===== src/rtl/uart_rx.sv =====
// uart_rx: 8N1 UART receiver, oversampled by b_tick at OVERSAMPLE x baud.
// Optional build macro: UART_RX_MAJORITY_EN (2-of-3 majority voting per sample).
module uart_rx #(
   parameter int unsigned OVERSAMPLE = 16,
   parameter int unsigned DATA_BITS  = 8
) (
   input  logic                 clk,
   input  logic                 reset,
   input  logic                 b_tick,
   input  logic                 rx,
   output logic [DATA_BITS-1:0] rx_data,
   output logic                 rx_done,
   output logic                 rx_busy,
   output logic                 frame_err
);

   localparam int unsigned TICK_W = (OVERSAMPLE > 1) ? $clog2(OVERSAMPLE) : 1;
   localparam int unsigned BIT_W  = (DATA_BITS > 1) ? $clog2(DATA_BITS) : 1;
   localparam logic [TICK_W-1:0] START_D  = TICK_W'(OVERSAMPLE / 2 - 1);
   localparam logic [TICK_W-1:0] BIT_D    = TICK_W'(OVERSAMPLE - 1);
   localparam logic [BIT_W-1:0]  LAST_BIT = BIT_W'(DATA_BITS - 1);

   typedef enum logic [1:0] {
      S_IDLE,
      S_START,
      S_DATA,
      S_STOP
   } state_t;

   state_t                state, state_n;
   logic                  rx_q1, rx_s;
   logic [TICK_W-1:0]     tick_cnt, tick_n;
   logic [BIT_W-1:0]      bit_cnt, bit_n;
   logic [DATA_BITS-1:0]  shreg, shreg_n;
   logic                  armed, armed_n;
   logic [DATA_BITS-1:0]  rx_data_n;
   logic                  done_n, busy_n, ferr_n;
   logic                  sample_c;

   // Two-flop synchronizer for the asynchronous serial line
   always_ff @(posedge clk) begin
      if (reset) begin
         rx_q1 <= 1'b1;
         rx_s  <= 1'b1;
      end else begin
         rx_q1 <= rx;
         rx_s  <= rx_q1;
      end
   end

`ifdef UART_RX_MAJORITY_EN
   logic [1:0] hist;

   // Keep rx_s from the two preceding ticks (D-2, D-1) for the vote at D
   always_ff @(posedge clk) begin
      if (reset) begin
         hist <= 2'b11;
      end else if (b_tick) begin
         hist <= {hist[0], rx_s};
      end
   end

   assign sample_c = (hist[1] & hist[0]) | (hist[1] & rx_s) | (hist[0] & rx_s);
`else
   assign sample_c = rx_s;
`endif

   // State and datapath registers, outputs registered alongside
   always_ff @(posedge clk) begin
      if (reset) begin
         state     <= S_IDLE;
         tick_cnt  <= '0;
         bit_cnt   <= '0;
         shreg     <= '0;
         armed     <= 1'b1;
         rx_data   <= '0;
         rx_done   <= 1'b0;
         rx_busy   <= 1'b0;
         frame_err <= 1'b0;
      end else begin
         state     <= state_n;
         tick_cnt  <= tick_n;
         bit_cnt   <= bit_n;
         shreg     <= shreg_n;
         armed     <= armed_n;
         rx_data   <= rx_data_n;
         rx_done   <= done_n;
         rx_busy   <= busy_n;
         frame_err <= ferr_n;
      end
   end

   // Next-state and next-output logic; counters only move on b_tick
   always_comb begin
      state_n   = state;
      tick_n    = tick_cnt;
      bit_n     = bit_cnt;
      shreg_n   = shreg;
      armed_n   = armed;
      rx_data_n = rx_data;
      done_n    = 1'b0;
      ferr_n    = frame_err;

      unique case (state)
         S_IDLE: begin
            // A tick coinciding with start entry is intentionally not counted
            if (armed && !rx_s) begin
               state_n = S_START;
               tick_n  = '0;
            end else if (rx_s) begin
               armed_n = 1'b1;
            end
         end
         S_START: begin
            if (b_tick) begin
               if (tick_cnt == START_D) begin
                  tick_n = '0;
                  if (sample_c) begin
                     state_n = S_IDLE;
                  end else begin
                     state_n = S_DATA;
                     bit_n   = '0;
                  end
               end else begin
                  tick_n = tick_cnt + TICK_W'(1);
               end
            end
         end
         S_DATA: begin
            if (b_tick) begin
               if (tick_cnt == BIT_D) begin
                  tick_n  = '0;
                  shreg_n = {sample_c, shreg[DATA_BITS-1:1]};
                  if (bit_cnt == LAST_BIT) begin
                     state_n = S_STOP;
                     bit_n   = '0;
                  end else begin
                     bit_n = bit_cnt + BIT_W'(1);
                  end
               end else begin
                  tick_n = tick_cnt + TICK_W'(1);
               end
            end
         end
         S_STOP: begin
            // Leaving at the stop centre gives half a bit of margin for back-to-back frames
            if (b_tick) begin
               if (tick_cnt == BIT_D) begin
                  tick_n    = '0;
                  state_n   = S_IDLE;
                  rx_data_n = shreg;
                  done_n    = 1'b1;
                  ferr_n    = ~sample_c;
                  armed_n   = sample_c;
               end else begin
                  tick_n = tick_cnt + TICK_W'(1);
               end
            end
         end
         default: begin
            state_n = S_IDLE;
         end
      endcase

      busy_n = (state_n != S_IDLE);
   end

endmodule

===== config.mk =====
export PLATFORM = ihp-sg13g2
export DESIGN_NAME = uart_rx
export DESIGN_NICKNAME = d
export VERILOG_FILES = /design/src/rtl/uart_rx.sv
export SDC_FILE = /design/constraint.sdc
export NUM_CORES = 1
export LEC_CHECK = 0
export BUFFER_PORTS_ARGS = -buffer_cell sg13g2_buf_2
export CORE_UTILIZATION = 58
export DETAILED_ROUTE_END_ITERATION = 16
export PLACE_DENSITY = 0.81
export SKIP_LAST_GASP = 1
export SYNTH_ARGS = -nofsm -noshare
export SYNTH_HDL_FRONTEND = slang
export SYNTH_SLANG_ARGS = --single-unit
export TNS_END_PERCENT = 1

===== constraint.sdc =====
create_clock -name clk -period 1.7 [get_ports clk]
set_clock_uncertainty 0.2 [all_clocks]
set_input_delay 0.255 -clock clk [delete_from_list [all_inputs] [get_ports clk]]
set_output_delay 0.255 -clock clk [all_outputs]
set_load 0.01 [all_outputs]

==> summary.txt, run 1 <==
Outcome
  – Outcome: finished, final reports clean

STA
  – Final Critical Period: 1440 ps
  – F_max: 696 MHz
  – Slew margin rel.: 91.8%
  – Max-fanout violation count: 0
  – Setup-failing EPs final: 0
  – Actual slew at the worst max-slew pin: 205 ps
  – Pins Over Slew Limit: 0
  – RSZ-0062 raised after global routing: false
  – Setup_tns: 0 ps
  – Hold Fails Final Rpt: 0
  – Final setup margin: 263 ps
  – Final period utilization: 84.5%

Global route
  – Largest net degree at the start of global routing: 9
  – Initial antenna violation count: 0
  – Vias in the first global route: 1350
  – First-pass GRT wire length: 7610 um
  – GRT Total Usage: 6.33%
  – Grt ovf: 0

Route
  – DRT Metal2 WL: 2430 um
  – Metal4 wire len: 93 um
  – Final WL: 4410 um
  – Vias: 1304
  – Routed Metal3 length: 1870 um
  – 1st-pass router iterations: 4
  – Wirelength per Cell: 19.6 um
  – Drt via density: 5.80
  – Initial DRC count: 43
  – Final ANT Viol Nets: 0
  – Remaining DRCs: 0

Final layout
  – Ant diodes: 0
  – Area delta synth->final: 14.5%
  – Area of the multi-input gates: 1070 um^2
  – Final nets: 230
  – FILL cells: 218
  – Post-route insts no fill: 225
  – Combined flip-flop and latch cell area: 1520 um^2
  – Layout cell share with drive strength beyond 1: 12.0%
  – Design Area, Final: 3190 um^2

Synth
  – Cells taking the most area after synthesis: dfrbpq_1 (55%), nand2_1 (8.9%), a21oi_1 (8.1%)
  – Cells after Synth: 164
  – Synthesized flop and latch total: 31
  – Syn Area/Cell: 17.0 um^2
  – Synthesized cell area: 2790 um^2
  – Synth top area share: 54.5%
  – Yosys cell types: 30
  – Yosys warnings: 1
  – Area leader, netlist: dfrbpq_1
  – Count leader, synth: nand2_1
  – Synth cell count leaders: nand2_1 (34), dfrbpq_1 (31), a21oi_1 (25)
  – Top_reg_cell synth: dfrbpq_1
  – Post-synthesis sequential area ratio: 54.5%

Floorplan
  – Cell Rows: 17
  – Starting Density: 63.1%
  – Die W: 104 um
  – I/O pins: 15
  – # Taps: 0
  – Die Ht: 104 um
  – Core Footprint: 4410 um^2
  – Die ar.: 10900 um^2

Place
  – Port Buffer Count: 14
  – DP Area: 3080 um^2
  – Placer congestion estimate: 0.454
  – Dpl cells: 214
  – Post-DP HPWL: 3390 um
  – Pre-CTS setup slack: 187 ps

Setup path
  – CP Class: flop to flop
  – CP Launch Type: flop
  – Crit path required time: 1600 ps
  – Crit path DAT: 1330 ps
  – CP endpoint kind: flop
  – CP Max Fanout: 8

Clock tree
  – CTS tree: done
  – Htree depth: 3
  – Cts repair resizes: 0
  – Clock slew at reported path FFs: 50 ps
  – CTS max path bufs: 2
  – Inserted Clock Buffers: 9
  – Clock Sinks: 31
  – CTS root buf: buf_2
  – Worst-Skew Late Latency: 230 ps

Pwr
  – Design Power: 1.27 mW
  – Max VDD drop: 2.55 mV
  – Pwr Density: 397 nW/um^2
  – Leak pwr: 87.0 nW

Job
  – Max Cap Viol: 0

Min path
  – Worst Hold Class: flop to flop
## path summary, 6_finish.rpt
path         slack [ps]                startpoint                      end  cells after the start
max reg2reg         260  tick_cnt[1]$_SDFFE_PP0P_  rx_data[2]$_SDFFE_PP0P_                      5
min reg2reg         100          rx_q1$_SDFF_PP1_          rx_s$_SDFF_PP1_                      1
max                 260  tick_cnt[1]$_SDFFE_PP0P_  rx_data[2]$_SDFFE_PP0P_                      5
min                 100          rx_q1$_SDFF_PP1_          rx_s$_SDFF_PP1_                      1
## cell type report
cell class	instances	area share, %
Sequential cell	31	47.6
Multi-Input combinational cell	118	33.6
Timing Repair Buffer	32	8.37
Tie cell	31	7.06
Clock buffer	9	2.56
Inverter	3	0.626
Clock inverter	1	0.171
## per-stage QoR
step	utilization (%)	hold WS (ps)
after floorplan	-	66.5
after global placement	69.9	74.9
after detailed placement	69.9	78.2
after CTS	72.3	97.6
after global routing	72.3	105
final	72.3	95.2
## logic make-up after synthesis
logic type      count (synthesis)  share of synthesized area (%)
compound gates                 45                           15.6
simple gates                   72                           22.2
flops                          31                           54.5
other cells                     1                          0.261
buf+inv                        14                           6.78
mux                             1                          0.651
## sequential cells by signal, indices dropped and copies added (netlist names)
name	count
rx_data	8
shreg	8
tick_cnt	4
bit_cnt	3
state	2
armed	1
frame_err	1
rx_busy	1
rx_done	1
rx_q1	1
rx_s	1
## timing repair
action,in CTS,in global routing
hold buffers,1,0
setup buffers,0,0
hold endpoints to repair,1,0
endpoints found under the setup margin,0,0
## critical path, stage by stage, from the launching register on
cell	delay (ps)
dfrbpq_1	250
and4_1	260
and4_1	240
buf_1	190
nand2_1	90
a21oi_1	80
## power by group
part | total (mW) | internal, mW | switching [mW]
combinational | 0.0279 | 0.00786 | 0.0201
clock | 0.260 | 0.105 | 0.155
sequential | 0.978 | 0.977 | 0.00117
## routing by layer
metal | share of wire (%) | up-vias | track usage [%]
Metal1 | - | 675 | -
Metal2 | 55 | 602 | 16.7
Metal4 | 2.1 | 2 | 0.179
Metal3 | 43 | 25 | 9.38
Metal5 | 0.14 | - | 0
## cell usage in the layout, fill, tap and decap left out, drive strengths merged, types with 2 or more instances in the layout
cell type,Yosys,routed
buf,10,40
nand2,34,34
dfrbpq,31,31
tiehi,1,31
a21oi,25,25
o21ai,13,13
nor2,10,10
nor2b,6,6
or2,5,5
inv,3,4
nand3,3,3
and2,3,3
a221oi,3,3
nand4,2,2
and4,2,2
a22oi,2,2
nand3b,2,2
a21o,2,2
nand2b,2,2
Note: power is estimated with default switching activity, not from simulation.
==> run 2, diff against run 1 <==
--- a/config.mk
+++ b/config.mk
@@ -5,10 +5,12 @@
 export SDC_FILE = /design/constraint.sdc
 export NUM_CORES = 1
 export LEC_CHECK = 0
+export ABC_AREA = 1
 export BUFFER_PORTS_ARGS = -buffer_cell sg13g2_buf_2
-export CORE_UTILIZATION = 58
+export CORE_ASPECT_RATIO = 0.8
+export CORE_UTILIZATION = 52
 export DETAILED_ROUTE_END_ITERATION = 16
-export PLACE_DENSITY = 0.81
+export PLACE_DENSITY = 0.77
 export SKIP_LAST_GASP = 1
 export SYNTH_ARGS = -nofsm -noshare
 export SYNTH_HDL_FRONTEND = slang
==> constraint.sdc (replaced) <==
create_clock -name clk -period 1.3 [get_ports clk]
set_clock_uncertainty 0.2 [all_clocks]
set_input_delay 0.195 -clock clk [delete_from_list [all_inputs] [get_ports clk]]
set_output_delay 0.195 -clock clk [all_outputs]
set_load 0.01 [all_outputs]
==> run 2 against run 1 <==
Against the previous run: power is 46% higher; largest power group unchanged; non-clock buffer count stayed put; critical endpoint is now shreg[2]$_SDFFE_PP0P_; cell count is 4.4% higher.
==> summary.txt, run 2 <==
Pwr
  – Pwr Density: 572 nW/um^2
  – Cell-internal power: 1.57 mW
  – Switch share: 14.9%
  – Sw Pwr: 0.275 mW
  – Design Power: 1.85 mW
  – Leak pwr: 111 nW
  – Clock share of power: 25.8%
  – Max VDD drop: 2.79 mV
  – Flop pwr share: 70.3%
  – Comb pwr share: 3.9%

Final layout
  – Most frequent cells in the layout: tiehi (31), inv_1 (29), dfrbpq_1 (29), o21ai_1 (21), a21oi_1 (21)
  – Area of the multi-input gates: 900 um^2
  – Area delta synth->final: 20.3%
  – Combined flip-flop and latch cell area: 1520 um^2
  – End-of-flow core utilization: 67.1%
  – Commonest non-fill, non-tap cell in the layout: tiehi
  – Design Area, Final: 3230 um^2
  – Final nets: 240
  – Layout cell share with drive strength beyond 1: 14.5%
  – Biggest regs: rx_data: 8 flops, shreg: 8 flops, tick_cnt: 4 flops
  – FILL cells: 253
  – Post-route insts no fill: 235
  – Ant diodes: 0

Clock tree
  – CTS tree: done
  – Worst-Skew Late Latency: 220 ps
  – CTS root buf: buf_4
  – Clock slew at reported path FFs: 40 ps
  – Htree depth: 3
  – Clock Sinks: 31
  – CTS max path bufs: 2
  – Inserted Clock Buffers: 9

Place
  – Pre-CTS setup slack: 37.6 ps
  – Placer congestion estimate: 0.463
  – DP Area: 3010 um^2
  – Port Buffer Count: 14
  – Post-DP HPWL: 3240 um
  – Dpl cells: 219

Route
  – Vias: 1219
  – Remaining DRCs: 0
  – Wirelength per Cell: 17.7 um
  – Final ANT Viol Nets: 0
  – Initial DRC count: 83
  – Final WL: 4150 um
  – Drt via density: 5.19
  – 1st-pass router iterations: 4

Floorplan
  – Die Ht: 99.3 um
  – Core Footprint: 4820 um^2
  – Die ar.: 11500 um^2
  – # Taps: 0
  – Die W: 115 um
  – Cell Rows: 16
  – Starting Density: 55.8%
  – I/O pins: 15

Synth
  – Top_reg_cell synth: dfrbpq_1
  – Cells taking the most area after synthesis: dfrbpq_1 (57%), a21oi_1 (7.1%), o21ai_1 (7.1%)
  – Cells after Synth: 170
  – Syn Area/Cell: 15.8 um^2
  – Synth cell count leaders: dfrbpq_1 (31), inv_1 (29), a21oi_1 (21), o21ai_1 (21), nand2_1 (18)
  – Yosys cell types: 20
  – Synthesized cell area: 2690 um^2
  – Synth top area share: 56.5%
  – Count leader, synth: dfrbpq_1
  – Area leader, netlist: dfrbpq_1
  – Synthesized flop and latch total: 31
  – Yosys warnings: 1
  – Post-synthesis sequential area ratio: 56.5%

Min path
  – Worst Hold Class: primary input to flop

STA
  – Max-fanout violation count: 0
  – Final period utilization: 94.5%
  – Pins Over Slew Limit: 0
  – Final setup margin: 71.1 ps
  – Slew margin rel.: 90.9%
  – F_max: 814 MHz
  – Hold Fails Final Rpt: 0
  – Setup_tns: 0 ps
  – Worst Hold Slack: 11.1 ps
  – Setup-failing EPs final: 0
  – RSZ-0062 raised after global routing: true
  – Actual slew at the worst max-slew pin: 227 ps
  – Final Critical Period: 1230 ps

Setup path
  – Crit path DAT: 1120 ps
  – CP Max Fanout: 8
  – CP endpoint kind: flop
  – Crit path required time: 1190 ps
  – CP Launch Type: flop
  – CP Class: flop to flop

Global route
  – Initial antenna violation count: 0
  – Grt ovf: 0
  – Largest net degree at the start of global routing: 9
  – First-pass GRT wire length: 7190 um
  – Vias in the first global route: 1271
  – GRT Total Usage: 5.75%

Outcome
  – Outcome: finished, final reports clean

Job
  – Max Cap Viol: 0
## run 2: changes by cell type in the layout (fill, tap and decap cells not counted), sizes merged, moves of 3 or more
cell	change
a21oi	-4
a221oi	-3
inv	+26
nand2	-15
nand3	+6
nor3	+4
o21ai	+8
or2	-5
## run 2: logic make-up after synthesis
family                 after synthesis  share of synthesized area, %
AOI/OAI and AO/OA                   43                          14.6
buffers and inverters               36                          9.99
DFF                                 31                          56.5
other                                1                         0.270
and+or+nand+nor                     59                          18.6
## run 2: routing by layer
metal   up-vias  share of wire [%]  track usage (%)  routed length, um
Metal1      678                  -                -                  -
Metal2      515                 57             15.3               2350
Metal3       24                 41             8.82               1720
Metal4        2                1.8                0                 73
Metal5        -               0.31                0                 13
## run 2: worst paths after layout
path / from / to / slack, ps / cells past startpoint
max reg2reg: tick_cnt[1]$_SDFFE_PP0P_ / shreg[2]$_SDFFE_PP0P_ / 70 / 6
min: b_tick / tick_cnt[3]$_SDFFE_PP0P_ / 10 / 3
max: tick_cnt[1]$_SDFFE_PP0P_ / shreg[2]$_SDFFE_PP0P_ / 70 / 6
min reg2reg: rx_q1$_SDFF_PP1_ / rx_s$_SDFF_PP1_ / 70 / 1
## run 2: cell type report
class,instances,area share [%]
Tie cell,31,6.96
Inverter,29,4.94
Sequential cell,31,47.1
Timing Repair Buffer,32,8.93
Clock inverter,1,0.168
Multi-Input combinational cell,102,27.8
Clock buffer,9,4.04
## run 2: power by group through the flow
stage          combinational [mW]  sequential, mW  clock [mW]
6_report                   0.0721            1.30       0.476
5_1_grt                    0.0829            1.30       0.530
3_5_place_dp               0.0636            1.31           0
3_3_place_gp               0.0626            1.31           0
4_1_cts                    0.0676            1.30       0.492
2_1_floorplan              0.0465            1.31           0
## run 2: critical path, stage by stage (launching register included)
cell and delay, ps:
dfrbpq_2 200, nand2_2 90, nor3_2 140, nand3_1 130, buf_1 170, o21ai_1 130, a21oi_1 50
## run 2: repair_timing
action | CTS | global route
hold buffers | 2 | 0
gates resized for setup | 0 | 10
setup endpoints to repair | 0 | 22
endpoints found under the hold margin | 7 | 0
setup buffers | 0 | 4
==> run 3, diff against run 2 <==
--- a/config.mk
+++ b/config.mk
@@ -8,6 +8,7 @@
 export ABC_AREA = 1
 export BUFFER_PORTS_ARGS = -buffer_cell sg13g2_buf_2
 export CORE_ASPECT_RATIO = 0.8
+export CORE_MARGIN = 20
 export CORE_UTILIZATION = 52
 export DETAILED_ROUTE_END_ITERATION = 16
 export PLACE_DENSITY = 0.77
==> run 3 against run 2 <==
Against the previous run: cell count is 0.85% lower; largest cell class unchanged; sequential share of layout area is 0.26 points higher; highest routed layer is now Metal4; routed wire length is 2.4% lower.
==> summary.txt, run 3 (synthesized netlist as in run 2, its figures left out) <==
Global route
  – Initial antenna violation count: 0
  – Vias in the first global route: 1188
  – GRT Total Usage: 5.13%
  – Largest net degree at the start of global routing: 9
  – First-pass GRT wire length: 6880 um
  – Grt ovf: 0

Route
  – Final WL: 4050 um
  – Final ANT Viol Nets: 0
  – Initial DRC count: 62
  – Vias: 1195
  – Drt via density: 5.13
  – Wirelength per Cell: 17.4 um
  – 1st-pass router iterations: 4
  – Remaining DRCs: 0

Clock tree
  – CTS max path bufs: 2
  – Clock slew at reported path FFs: 40 ps
  – Clock Sinks: 31
  – Inserted Clock Buffers: 9
  – CTS root buf: buf_4
  – Htree depth: 3
  – Worst-Skew Late Latency: 210 ps
  – CTS tree: done

Pwr
  – Comb pwr share: 3.8%
  – Design Power: 1.83 mW
  – Flop pwr share: 71.0%
  – Leak pwr: 114 nW
  – Cell-internal power: 1.57 mW
  – Pwr Density: 571 nW/um^2
  – Max VDD drop: 4.69 mV
  – Switch share: 14.1%
  – Clock share of power: 25.2%
  – Sw Pwr: 0.258 mW

Final layout
  – Layout cell share with drive strength beyond 1: 12.0%
  – End-of-flow core utilization: 66.1%
  – Design Area, Final: 3210 um^2
  – Most frequent cells in the layout: dfrbpq_1 (31), tiehi (31), inv_1 (30), o21ai_1 (21), a21oi_1 (21)
  – Post-route insts no fill: 233
  – Area delta synth->final: 19.3%
  – Ant diodes: 0
  – Final nets: 238
  – Biggest regs: rx_data: 8 flops, shreg: 8 flops, tick_cnt: 4 flops

Setup path
  – CP Launch Type: flop
  – Crit path DAT: 1180 ps
  – CP endpoint kind: flop
  – CP Max Fanout: 8
  – Crit path required time: 1190 ps
  – CP Class: flop to flop

Place
  – Port Buffer Count: 14
  – Post-DP HPWL: 3200 um
  – DP Area: 3020 um^2
  – Placer congestion estimate: 0.474
  – Dpl cells: 220

STA
  – Slew margin rel.: 91.5%
  – Pins Over Slew Limit: 0
  – Actual slew at the worst max-slew pin: 212 ps
  – Final period utilization: 99.7%
  – Setup-failing EPs final: 0
  – RSZ-0062 raised after global routing: true
  – Hold Fails Final Rpt: 0
  – Max-fanout violation count: 0
  – Final Critical Period: 1300 ps
  – F_max: 771 MHz

Floorplan
  – Die Ht: 104 um
  – Die W: 120 um
  – Cell Rows: 16
  – I/O pins: 15
  – Starting Density: 55.4%
  – Core Footprint: 4850 um^2
  – # Taps: 0
  – Die ar.: 12600 um^2

Outcome
  – Outcome: finished, final reports clean

Min path
  – Worst Hold Class: flop to flop

Job
  – Max Cap Viol: 0
run 3: layout make-up:
type                       count  area, um^2
clock buffer                   9         131
tie                           31         225
inverter                      29         158
timing repair buffer          30         276
multi-input combinational    102         893
fill                         255        1640
sequential                    31        1520
clock inverter                 1        5.44
run 3: power groups by stage:
stage / logic [mW] / registers (mW) / clock network, mW
after detailed placement: 0.0633 / 1.31 / 0
final: 0.0700 / 1.30 / 0.462
after floorplan: 0.0465 / 1.31 / 0
after CTS: 0.0687 / 1.30 / 0.481
after global placement: 0.0615 / 1.31 / 0
after global routing: 0.0802 / 1.30 / 0.527
run 3: worst paths after layout:
kind / start / end / slack (ps) / depth (start not counted)
max reg2reg: tick_cnt[0]$_SDFFE_PP0P_ / shreg[1]$_SDFFE_PP0P_ / 3 / 6
min reg2reg: rx_q1$_SDFF_PP1_ / rx_s$_SDFF_PP1_ / 70 / 1
max: tick_cnt[0]$_SDFFE_PP0P_ / shreg[1]$_SDFFE_PP0P_ / 3 / 6
min: rx_q1$_SDFF_PP1_ / rx_s$_SDFF_PP1_ / 70 / 1
run 3: timing repair:
action,in CTS,in global routing
hold buffers,3,0
setup buffers,0,0
endpoints found under the setup margin,0,22
endpoints found under the hold margin,8,0
resized for setup,0,2
run 3: metal layers:
metal   vias to the layer above  track usage (%)  wire length [um]
Metal4                        0                0               148
Metal5                        -                0                 0
Metal1                      669                -                 -
Metal2                      502             14.1              2250
Metal3                       24             7.27              1660
run 3: worst max-delay path, stage by stage (launching register included):
cell	delay, ps
dfrbpq_1	230
nand2_2	120
nor3_2	120
nand3_1	150
buf_1	170
buf_1	110
a21oi_1	80
run 3: through the flow:
step	setup slack, ps	hold slack [ps]	setup TNS (ps)
6_report	3.38	65.2	0
3_3_place_gp	117	57.9	0
3_5_place_dp	29.4	60.4	0
2_1_floorplan	173	47.7	0
5_1_grt	-103	76.3	-1150
4_1_cts	16.2	61.6	0
